## src/rtl/bus_copy_master.sv

```systemverilog
// Bus initiator that copies a block of 32-bit words from a source address range to a
// destination range using alternating read/write transfers on the shared master bus.
module bus_copy_master #(
    parameter int ADDR_W = 16,
    parameter int LEN_W  = 8
) (
    input  logic              clk,
    input  logic              reset,
    input  logic              start,
    input  logic [ADDR_W-1:0] src_addr,
    input  logic [ADDR_W-1:0] dst_addr,
    input  logic [LEN_W-1:0]  length,
    output logic              busy,
    output logic              done,
    output logic              m_req,
    output logic              m_wr,
    output logic [ADDR_W-1:0] m_address,
    output logic [31:0]       m_dout,
    input  logic              m_grant,
    input  logic [63:0]       m_din
);

    typedef enum logic [2:0] {IDLE, REQ, RD, RDW, WR, DONE} state_t;

    state_t            state;
    state_t            state_next;
    logic [ADDR_W-1:0] src_r;
    logic [ADDR_W-1:0] dst_r;
    logic [LEN_W-1:0]  len_r;
    logic [LEN_W-1:0]  idx;
    logic [31:0]       buf_r;

    logic [LEN_W-1:0]  idx_inc;
    logic [ADDR_W-1:0] rd_addr;
    logic [ADDR_W-1:0] wr_addr;
    logic              unused_din_hi;

    assign idx_inc       = idx + LEN_W'(1);
    assign rd_addr       = src_r + ADDR_W'(idx);
    assign wr_addr       = dst_r + ADDR_W'(idx);
    assign unused_din_hi = ^m_din[63:32];

    // Only the low word of the read bus carries data; the index only advances on a granted write.
    always_ff @(posedge clk) begin
        if (reset) begin
            state <= IDLE;
            src_r <= '0;
            dst_r <= '0;
            len_r <= '0;
            idx   <= '0;
            buf_r <= '0;
        end else begin
            state <= state_next;
            case (state)
                IDLE: begin
                    if (start && length != '0) begin
                        src_r <= src_addr;
                        dst_r <= dst_addr;
                        len_r <= length;
                        idx   <= '0;
                    end
                end
                RDW: begin
                    if (m_grant) buf_r <= m_din[31:0];
                end
                WR: begin
                    if (m_grant) idx <= idx_inc;
                end
                default: ;
            endcase
        end
    end

    // Losing grant mid-word sends the FSM back to REQ so the whole word is re-read.
    always_comb begin
        state_next = state;
        case (state)
            IDLE:    if (start) state_next = (length == '0) ? DONE : REQ;
            REQ:     if (m_grant) state_next = RD;
            RD:      state_next = m_grant ? RDW : REQ;
            RDW:     state_next = m_grant ? WR : REQ;
            WR: begin
                if (!m_grant)
                    state_next = REQ;
                else if (idx_inc == len_r)
                    state_next = DONE;
                else
                    state_next = RD;
            end
            DONE:    state_next = IDLE;
            default: state_next = IDLE;
        endcase
    end

    always_comb begin
        m_req     = 1'b0;
        m_wr      = 1'b0;
        m_address = '0;
        m_dout    = '0;
        busy      = (state != IDLE);
        done      = 1'b0;
        case (state)
            REQ: m_req = 1'b1;
            RD, RDW: begin
                m_req     = 1'b1;
                m_address = rd_addr;
            end
            WR: begin
                m_req     = 1'b1;
                m_wr      = 1'b1;
                m_address = wr_addr;
                m_dout    = buf_r;
            end
            DONE:    done = 1'b1;
            default: ;
        endcase
    end

endmodule

```

## config.mk

```make
export PLATFORM = ihp-sg13g2
export DESIGN_NAME = bus_copy_master
export DESIGN_NICKNAME = d
export VERILOG_FILES = /design/src/rtl/bus_copy_master.sv
export SDC_FILE = /design/constraint.sdc
export NUM_CORES = 1
export LEC_CHECK = 0
export ABC_CLOCK_PERIOD_IN_PS = 5150
export BUFFER_PORTS_ARGS = -buffer_cell sg13g2_buf_4
export CORE_MARGIN = 20
export CORE_UTILIZATION = 45
export CTS_CLUSTER_DIAMETER = 200
export DETAILED_ROUTE_END_ITERATION = 16
export PLACE_DENSITY = 0.69
export SLEW_MARGIN = 15
export SYNTH_ARGS = -nofsm -noshare
export SYNTH_HDL_FRONTEND = slang
export SYNTH_SLANG_ARGS = --single-unit
```

## constraint.sdc

```tcl
create_clock -name clk -period 5.15 [get_ports clk]
set_input_delay 0.2575 -clock clk [delete_from_list [all_inputs] [get_ports clk]]
set_output_delay 0.2575 -clock clk [all_outputs]
set_load 0.02 [all_outputs]
```

=== Word-level counts from Yosys, hierarchy flattened ===
Index checks and enable logic that the tools add are counted.

* Equal/unequal tests: 10
* Reductions and logical operators: 12
* Add/sub/neg operators: 3
* Multiplexer cells: 16

{| class="wikitable"
|+ Operators with widths
! kind !! count
|-
| 16-bit by 8-bit adder with 16-bit output || 2
|-
| 32-bit 2-to-1 mux || 1
|-
| 16-bit one-hot mux with 2 select lines || 1
|-
| 3-bit 2-to-1 mux || 6
|-
| 8-bit 2-to-1 mux || 2
|-
| 8-bit one-hot mux with 2 select lines || 1
|-
| 3-bit one-hot mux with 5 select lines || 1
|-
| 8-bit by 1-bit adder with 8-bit output (second input constant) || 1
|-
| 8-bit == test || 1
|-
| 8-bit zero test || 1
|-
| 2-bit inequality test (second input constant) || 4
|-
| 8-bit nonzero test || 1
|-
| 3-bit by 2-bit == test with 1-bit output (second input constant) || 2
|-
| 3-bit == test (second input constant) || 2
|-
| 2-bit AND reduction || 3
|-
| 4-bit OR reduction || 1
|-
| 3-bit by 1-bit == test with 1-bit output (second input constant) || 1
|-
| 3-bit zero test || 1
|-
| 1-bit 2-to-1 mux || 3
|-
| 3-bit AND reduction || 1
|-
| 3-bit nonzero test || 1
|-
| 2-bit 2-to-1 mux || 1
|-
| 2-bit nonzero test || 1
|-
| 2-bit OR reduction || 1
|-
| 1-bit logical AND || 1
|}

* Bits of input ports: 108
* Output and inout bits: 52
* Word-level logic and storage cells: 47
* Register bits after elaboration: 83

=== Depth between registers and ports, before layout ===
Gate-level depths: netlist (run 1).

* Word-level depth: 5
* Mapped depth: 16
* Gate-level depth less buffers: 12

=== Worst setup path after synthesis (run 1) ===
Ideal clock, no wire load.

* Path type: register -> output
* Start: register state[1]
* End: output port m_address[15]
* Setup slack: 3.084 ns
* Required time: 4.893 ns
* Stages on the path, launching flop included: 17
* Buffers on the path: 4
* Arrival: 1.808 ns
* Cells stage by stage: dfrbpq_1 > buf_16 > nor2b_2 > buf_8 > nand2_2 > inv_8 > a21oi_2 > a221oi_1 > nand4_1 > o21ai_1 > nand3_1 > nand3_1 > buf_4 > nand3_1 > buf_4 > or4_1 > nand2_1

* Word-level cells in the longest chain between the ends: 3
* Elaborated cells on any way between the ends: 5
* Classes of those cells: eq/ne (3); mux (1); reduce/logical (1)

{| class="wikitable"
|+ Ends and longest elaborated chain
! item !! RTL line !! RTL
|-
| start: declaration || 25 || <nowiki>state_t state;</nowiki>
|-
| start signal: assignment || 53 || <nowiki>state <= state_next;</nowiki>
|-
| 3-bit by 2-bit == test with 1-bit output || 102 || <nowiki>case (state)</nowiki>
|-
| 2-bit OR reduction || - ||
|-
| 16-bit one-hot mux with 2 select lines * || 102 ||
|-
| end: declaration || 17 || <nowiki>output logic [ADDR_W-1:0] m_address,</nowiki>
|}

Every way passes the cells marked *; elsewhere a longest branch is shown, timed or not.

=== Worst setup path after layout (run 1) ===
* Start: register state[0]
* End: output port m_address[15]

The elaborated chain is that of the path after synthesis.

==> results of run 1 <==
worst reg2reg max path: cells and delay by family, from the launching register on:
kind | cells | stage delay [ps]
AND/OR/NAND/NOR | 5 | 940
AO/OA/AOI/OAI | 4 | 520
flip-flops | 1 | 170
buffers and inverters | 1 | 170
logic make-up after synthesis:
logic type                count (synthesis)
xor gates and xnor gates                 24
other                                     1
AOI/OAI and AO/OA                       130
muxes                                    13
buffers and inverters                    59
and+or+nand+nor                         294
DFF                                      83
area by class of cell:
type	count	share of cell area [%]
clock buffers	17	6.25
clock inverters	13	0.591
inverters	13	0.803
multi-input cells	461	35.3
flip-flops and latches	83	33.9
tie cells	83	5.03
repair buffers	172	18.1
cells in the mapped netlist, types with 5 or more instances:
cell type,number
buf_4,5
buf_8,6
a21oi_1,95
inv_1,11
a21o_1,7
dfrbpq_1,83
nand2b_1,7
nand2_1,160
nor2_1,34
xnor2_1,20
o21ai_1,19
buf_1,33
mux2_1,5
nand3_1,17
nand4_1,5
and2_1,36
mux2_2,8
and3_1,6
nor3_1,12
sequential cells by signal, indices dropped and copies added, names as in the netlist:
register and count:
buf_r 32, dst_r 16, src_r 16, idx 8, len_r 8, state 3
placed cells by master (no fill, tap or decap), drive strengths merged, types with 3 or more instances in the layout:
cell	count
a22oi	4
a221oi	3
a21oi	97
tiehi	83
inv	26
nand2	161
nand3	17
nand2b	7
and3	6
mux2	13
nor2b	4
and2	36
a21o	7
nor2	35
o21ai	19
nand4	5
xor2	4
dfrbpq	83
nor3	12
buf	189
xnor2	20
nor4	4
final timing paths:
kind	startpoint	end	slack, ps	cells past startpoint
worst max-delay path	state[0]	m_address[15]	2300	14
worst min-delay path	reset	buf_r[29]	100	2
worst max register to register	idx[1]	state[0]	3200	10
worst min register to register	buf_r[29]	buf_r[29]	290	2
through the flow:
stage | std cells | cell area, um2 | total power [uW] | util, % | worst slack, ps
2_1_floorplan | 686 | 9500 | 982 | - | 3080
6_report | 842 | 12000 | 1720 | 62.8 | 2300
4_1_cts | 842 | 12000 | 1730 | 62.8 | 2250
3_5_place_dp | 812 | 11200 | 1040 | 58.5 | 2580
5_1_grt | 842 | 12000 | 1770 | 62.8 | 2040
3_3_place_gp | 812 | 11200 | 1030 | 58.5 | 2610
power by group through the flow:
stage / combinational (uW) / sequential [uW] / clock, uW
final: 119 / 911 / 688
after floorplan: 67.9 / 914 / 0
after detailed placement: 118 / 919 / 0
after global placement: 116 / 918 / 0
after global routing: 132 / 912 / 727
after CTS: 119 / 911 / 701
layer usage:
| metal | vias to the layer above | GRT usage [%] |
|---|---|---|
| Metal2 | 1924 | 21.7 |
| Metal5 | - | 0 |
| Metal4 | 0 | 0 |
| Metal3 | 84 | 12.0 |
| Metal1 | 2449 | - |
==> results.sh, run 1 <==
export IMPL_muxShareOfSynthArea_pct=2.81
export IMPL_drv_fanout=1
export IMPL_synth_xor_area_share_pct=3.91
export IMPL_status="finished, violations left"
export IMPL_worstMarginPinSlew_ps=483
export IMPL_cts_sinks=83
export IMPL_p_seq_share_pct=53.0
export IMPL_top_layer="Metal4"
export IMPL_wl_metal3_um=8000
export IMPL_grt_pass1_wl_um=30500
export IMPL_ff_latch_area_um2=4070
export IMPL_synth_comb_area_leader="simple AND/OR/NAND/NOR gates"
export IMPL_die_h_um=181
export IMPL_internal_power_uw=1430
export IMPL_maxCapViolCount=0
export IMPL_finalSetupTns_ps=0
export IMPL_yosys_warnings=1
export IMPL_drtAntennaViolNets=0
export IMPL_path_buf_inv=4
export IMPL_violations="fanout limit"
export IMPL_hold_class="input pin to flop"
export IMPL_cp_slowest_cell="dfrbpq_1"
export IMPL_netlist_top_cells_area="dfrbpq_1 (46%), nand2_1 (13%), a21oi_1 (9.7%)"
export IMPL_cts_resized=0
export IMPL_route_metal4_wl_um=342
export IMPL_cp_data_arrival_time_ps=2600
export IMPL_taps=0
export IMPL_period_share_pct=55.4
export IMPL_final_max_slew_viol_count=0
export IMPL_finalHoldViolations=0
export IMPL_design_core_area_um2=19100
export IMPL_clock_latency_ps=290
export IMPL_io_pins=160
export IMPL_start_util_pct=46.7
export IMPL_grt_max_degree=17
export IMPL_syn_area_um2=8900
export IMPL_synthCells=604
export IMPL_cp_common_cell="nand3_1"
export IMPL_synth_cell_types=36
export IMPL_cp_start_kind="flop"
export IMPL_fmax_mhz=350
export IMPL_p_leak_uw=0.519
export IMPL_max_slew_margin_pct=80.7
export IMPL_crit_family="simple AND/OR/NAND/NOR gates"
export IMPL_finalCriticalPeriod_ps=2850
export IMPL_cts_tree="done"
export IMPL_drt_iter0_drc=244
export IMPL_gp_congestion=0.540
export IMPL_ctsHtreeMaxLevel=4
export IMPL_drc=0
export IMPL_viasPerCell=5.29
export IMPL_die_x_um=181
export IMPL_root_buffer="buf_8"
export IMPL_yosysTopAreaCellShare_pct=45.7
export IMPL_dr_pass1_iters=4
export IMPL_port_buffers=127
export IMPL_clock_path_buffers=2
export IMPL_synth_simple_area_share_pct=26.8
export IMPL_p_sw_share_pct=16.8
export IMPL_clkTransAtPathRegs_ps=30
export IMPL_vias=4457
export IMPL_syn_to_final_growth_pct=34.6
export IMPL_overflow=0
export IMPL_max_stage_delay_ps=280
export IMPL_cp_max_fo=8
export IMPL_irDropWorstVdd_mv=5.42
export IMPL_synth_largest_area_cell="dfrbpq_1"
export IMPL_cts_buffers=17
export IMPL_ys_seq_area_share_pct=45.7
export IMPL_routed_wirelength_um=19500
export IMPL_p_clk_share_pct=40.0
export IMPL_timing_hold_ws_ps=99.3
export IMPL_nNetsFinal=939
export IMPL_skew_ps=3.58
export IMPL_fill_cells=1019
export IMPL_post_cts_setup_buffers=0
export IMPL_worstPathCellList="inv_8, buf_1, nand2_2, inv_8, a21oi_2, a221oi_1, nand4_1, o21ai_1, nand3_1, nand3_1, nand3_1, or4_1, nand2_1, buf_4"
export IMPL_num_antenna_cells=0
export IMPL_dominantRegCellSynth="dfrbpq_1"
export IMPL_finalSetupViolations=0
export IMPL_drt_metal2_wl_um=11100
export IMPL_synth_seq_cells=83
export IMPL_syn_avg_cell_area_um2=14.7
export IMPL_multi_input_area_um2=4230
export IMPL_power_density_nw_per_um2=143
export IMPL_antenna_found_initial=0
export IMPL_critical_path_class="flop to output port"
export IMPL_required_ps=4890
export IMPL_num_rows=36
export IMPL_rsz0062_at_grt="false"
export IMPL_end_kind="output port"
export IMPL_p_sw_uw=288
export IMPL_synth_compound_area_share_pct=13.9
export IMPL_comb_power_share_pct=6.9
export IMPL_hpwl_um=15900
export IMPL_dieArea_um2=32600
export IMPL_routedWlPerCell_um=23.1
export IMPL_grt_pass1_vias=4673
export IMPL_hold_buffers=0
export IMPL_grt_total_usage_pct=8.15
export IMPL_drive_above_1_share_pct=19.1
Power figures use the tool's default switching activity.
==> inputs of run 2 (changes only) <==
- ABC_CLOCK_PERIOD_IN_PS: 5150 -> 2500
- PLACE_DENSITY: 0.69 -> 0.72
- clock period: 5.15 -> 2.5 ns (I/O delays scaled with it)
==> results.sh, run 2 (synthesized netlist as in run 1, its figures left out) <==
export IMPL_status="finished, violations left"
export IMPL_violations="fanout limit"
export IMPL_dp_slack_ps=217
export IMPL_worstMarginPinSlew_ps=400
export IMPL_setup_ws_ps=103
export IMPL_routed_wirelength_um=20600
export IMPL_gp_congestion=0.538
export IMPL_p_seq_share_pct=52.3
export IMPL_final_cell_mix="nand2_1 (159), buf_4 (126), a21oi_1 (95), tiehi (83), dfrbpq_1 (80)"
export IMPL_drc=0
export IMPL_die_h_um=181
export IMPL_cp_slowest_cell="dfrbpq_2"
export IMPL_antenna_found_initial=0
export IMPL_p_sw_share_pct=16.7
export IMPL_die_x_um=181
export IMPL_final_common_cell="nand2_1"
export IMPL_internal_power_uw=2990
export IMPL_cp_max_fo=5
export IMPL_comb_power_share_pct=8.3
export IMPL_drt_metal2_wl_um=12000
export IMPL_routedWlPerCell_um=22.6
export IMPL_instances_no_fill=910
export IMPL_io_pins=160
export IMPL_clkTransAtPathRegs_ps=30
export IMPL_grt_total_usage_pct=8.39
export IMPL_drv_fanout=1
export IMPL_cp_start_kind="flop"
export IMPL_route_metal4_wl_um=540
export IMPL_worstPathCellList="nor2b_2, buf_2, and3_1, nor2_2, a221oi_1, nand4_1, o21ai_1, nand3_1, nand3_1, nand3_1, buf_2, nand2b_1, and3_1, buf_8"
export IMPL_port_buffers=127
export IMPL_vias=4807
export IMPL_design_core_area_um2=19100
export IMPL_placed_cells=817
export IMPL_num_rows=36
export IMPL_hpwl_um=16100
export IMPL_start_util_pct=46.7
export IMPL_max_slew_margin_pct=84.0
export IMPL_cp_data_arrival_time_ps=2270
export IMPL_p_sw_uw=598
export IMPL_skew_ps=7.77
export IMPL_drt_iter0_drc=271
export IMPL_root_buffer="buf_8"
export IMPL_maxCapViolCount=0
export IMPL_viasPerCell=5.28
export IMPL_hold_class="input pin to flop"
export IMPL_syn_to_final_growth_pct=45.6
export IMPL_taps=0
export IMPL_overflow=0
export IMPL_num_antenna_cells=0
export IMPL_fmax_mhz=417
export IMPL_clock_latency_ps=290
export IMPL_largest_register_ffs=32
export IMPL_end_kind="output port"
export IMPL_dieArea_um2=32600
export IMPL_dr_pass1_iters=4
export IMPL_rsz0062_at_grt="true"
export IMPL_cp_common_cell="nand3_1"
export IMPL_finalSetupTns_ps=0
export IMPL_drive_above_1_share_pct=18.7
export IMPL_nNetsFinal=1007
export IMPL_clock_path_buffers=2
export IMPL_top_regs="buf_r x32, dst_r x16, src_r x16"
export IMPL_drtAntennaViolNets=0
export IMPL_final_max_slew_viol_count=0
export IMPL_finalCriticalPeriod_ps=2400
export IMPL_final_util_pct=68.0
export IMPL_critical_path_class="flop to output port"
export IMPL_finalPower_uw=3590
export IMPL_irDropWorstVdd_mv=4.61
export IMPL_power_density_nw_per_um2=277
export IMPL_cts_tree="done"
export IMPL_cts_sinks=83
export IMPL_cts_buffers=17
export IMPL_p_clk_share_pct=39.4
export IMPL_regMostFlops="buf_r"
export IMPL_p_leak_uw=0.483
export IMPL_max_stage_delay_ps=200
export IMPL_grt_pass1_wl_um=32100
export IMPL_wl_metal3_um=7980
export IMPL_finalSetupViolations=0
export IMPL_finalHoldViolations=0
export IMPL_grt_max_degree=17
export IMPL_grt_pass1_vias=4898
export IMPL_required_ps=2380
export IMPL_period_share_pct=95.9
export IMPL_ctsHtreeMaxLevel=4
run 2: through the flow:
stage          cell area [um2]  hold slack (ps)
2_1_floorplan             9500              231
3_3_place_gp             11200              281
3_5_place_dp             11200              283
4_1_cts                  12800            0.262
5_1_grt                  13000            0.232
6_report                 13000             11.5
run 2: cell type report:
class / instances / area (um2)
clock buffers: 17 / 749
repair buffers: 240 / 3140
flip-flops and latches: 83 / 4070
clock inverters: 13 / 70.8
multi-input cells: 461 / 4230
inverters: 13 / 96.2
tie cells: 83 / 602
fillers: 934 / 6110
run 2: worst max-delay path, delay by kind of cell, from the launching register on:
family	cells	cell delay, ps
and+or+nand+nor	9	1160
buffers and inverters	3	340
DFF	1	200
AOI/OAI and AO/OA	2	290
run 2: timing repair:
action	CTS	global route
setup buffers	2	12
hold buffers	46	3
endpoints found under the hold margin	46	3
resized for setup	1	9
pin swaps	1	11
endpoints found under the setup margin	5	8
run 2: layer usage:
metal / track usage (%) / vias to the layer above / part of all wire [%]
Metal1: - / 2587 / -
Metal2: 23.3 / 2112 / 59
Metal3: 11.7 / 108 / 39
Metal4: 0 / 0 / 2.6
Metal5: 0 / - / 0
run 2: final timing paths:
check                               start             to  slack [ps]  cells after the start
worst min-delay path            m_din[20]      buf_r[20]          10                      3
worst max register to register     idx[1]       state[1]         440                     11
worst min register to register  buf_r[24]      buf_r[24]         300                      2
worst max-delay path             state[2]  m_address[12]         100                     14
run 2: power groups by stage:
| stage | combinational (uW) | clock, uW | sequential [uW] |
|---|---|---|---|
| finish | 298 | 1410 | 1880 |
| global route | 326 | 1490 | 1880 |
| CTS | 291 | 1440 | 1880 |
| detailed placement | 244 | 0 | 1890 |
| global placement | 237 | 0 | 1890 |
| floorplan | 140 | 0 | 1880 |
==> inputs of run 3 (changes only) <==
- PLACE_DENSITY: 0.72 -> 0.82
==> results.sh, run 3 (synthesized netlist as in run 1, its figures left out) <==
export IMPL_num_antenna_cells=0
export IMPL_dr_pass1_iters=4
export IMPL_routed_wirelength_um=20800
export IMPL_hpwl_um=16400
export IMPL_finalHoldViolations=0
export IMPL_taps=0
export IMPL_regMostFlops="buf_r"
export IMPL_worstSetupStartpoint="state[2]"
export IMPL_worstMarginPinSlew_ps=324
export IMPL_violations="fanout limit"
export IMPL_viasPerCell=5.49
export IMPL_grt_pass1_wl_um=31700
export IMPL_port_buffers=127
export IMPL_cp_common_cell="nand3_1"
export IMPL_cp_max_fo=8
export IMPL_syn_to_final_growth_pct=43.1
export IMPL_finalSetupTns_ps=0
export IMPL_design_core_area_um2=19100
export IMPL_io_pins=160
export IMPL_grt_max_degree=17
export IMPL_routedWlPerCell_um=23.3
export IMPL_final_util_pct=66.8
export IMPL_cp_start_kind="flop"
export IMPL_critical_path_class="flop to output port"
export IMPL_final_max_slew_viol_count=0
export IMPL_irDropWorstVdd_mv=5.66
export IMPL_clock_latency_ps=290
export IMPL_cp_data_arrival_time_ps=2240
export IMPL_ctsHtreeMaxLevel=4
export IMPL_drc=0
export IMPL_cts_tree="done"
export IMPL_finalCriticalPeriod_ps=2370
export IMPL_overflow=0
export IMPL_rrSetupSlack_ps=500
export IMPL_final_common_cell="nand2_1"
export IMPL_largest_register_ffs=32
export IMPL_final_cell_mix="nand2_1 (159), buf_4 (127), a21oi_1 (95), tiehi (83), dfrbpq_1 (80)"
export IMPL_cts_buffers=17
export IMPL_drt_iter0_drc=257
export IMPL_die_x_um=181
export IMPL_place_area_um2=11200
export IMPL_end_kind="output port"
export IMPL_placed_cells=815
export IMPL_top_regs="buf_r x32, dst_r x16, src_r x16"
export IMPL_num_rows=36
export IMPL_final_cell_area_um2=12700
export IMPL_antenna_found_initial=0
export IMPL_timing_hold_ws_ps=9.37
export IMPL_rr_startpoint="idx[0]"
export IMPL_required_ps=2380
export IMPL_grt_pass1_vias=4747
export IMPL_dieArea_um2=32600
export IMPL_clock_path_buffers=2
export IMPL_gp_congestion=0.545
export IMPL_cts_sinks=83
export IMPL_instances_no_fill=894
export IMPL_skew_ps=1.93
export IMPL_period_share_pct=94.8
export IMPL_worstPathCellList="nor2b_2, nand2_2, buf_4, inv_8, a21oi_2, a221oi_1, nand4_1, o21ai_1, nand3_1, nand3_1, nand3_1, nand2b_1, and3_1, buf_4"
export IMPL_rsz0062_at_grt="true"
export IMPL_fmax_mhz=422
export IMPL_max_slew_margin_pct=87.1
export IMPL_drtAntennaViolNets=0
export IMPL_power_density_nw_per_um2=280
export IMPL_drive_above_1_share_pct=18.7
export IMPL_start_util_pct=46.7
export IMPL_finalSetupViolations=0
export IMPL_nNetsFinal=991
export IMPL_maxCapViolCount=0
export IMPL_grt_total_usage_pct=8.40
export IMPL_clkTransAtPathRegs_ps=30
export IMPL_endpoint="m_address[12]"
export IMPL_cp_slowest_cell="nand3_1"
export IMPL_r2r_end="state[1]"
export IMPL_max_stage_delay_ps=220
export IMPL_die_h_um=181
export IMPL_drv_fanout=1
export IMPL_status="finished, violations left"
export IMPL_p_leak_uw=0.500
export IMPL_rr_worst_depth=11
export IMPL_hold_class="input pin to flop"
export IMPL_vias=4912
export IMPL_root_buffer="buf_8"
## run 3: report_power, final
group          total (uW)  internal (uW)  switching [uW]
Sequential           1880           1860            20.9
Clock                1410            972             434
Combinational         288            150             138
## run 3: area by class of cell
| type | instances | area [um2] |
|---|---|---|
| multi-input combinational | 461 | 4230 |
| inverter | 13 | 96.2 |
| fill | 915 | 6330 |
| clock inverter | 13 | 70.8 |
| tie | 83 | 602 |
| timing repair buffer | 224 | 2920 |
| sequential | 83 | 4070 |
| clock buffer | 17 | 749 |
## run 3: repair_timing
item,in CTS,in global routing
setup buffers,3,8
hold endpoints to repair,35,4
resized for setup,0,5
gates cloned,0,0
pin swaps,2,7
hold buffers,35,4
setup endpoints to repair,7,7
## run 3: layer usage
metal   routed length [um]  track usage [%]  share of wire (%)
Metal2               12400             24.9                 60
Metal3                7330             10.5                 35
Metal4                1040           0.0273                5.0
Metal5                   0                0                  0
## run 3: worst min-delay path by stage
stage	start	to	slack, ps	depth (start not counted)
after floorplan	m_din[0]	buf_r[0]	230	2
after global placement	reset	src_r[13]	280	2
after detailed placement	reset	src_r[13]	280	2
after CTS	src_addr[10]	src_r[10]	0.2	3
after global routing	dst_addr[0]	dst_r[0]	1	3
final	src_addr[14]	src_r[14]	9	3
## run 3: critical path, delay by kind of cell, from the launching register on
family                 cells  cell delay [ps]
AOI/OAI and AO/OA          3              350
and+or+nand+nor            8             1140
buffers and inverters      3              250
DFF                        1              210
## run 3: metrics by stage
| stage | worst slack [ps] | power, uW |
|---|---|---|
| after global placement | 289 | 2120 |
| after floorplan | 567 | 2020 |
| after global routing | -60.9 | 3670 |
| final | 130 | 3570 |
| after CTS | 23.6 | 3580 |
| after detailed placement | 162 | 2130 |
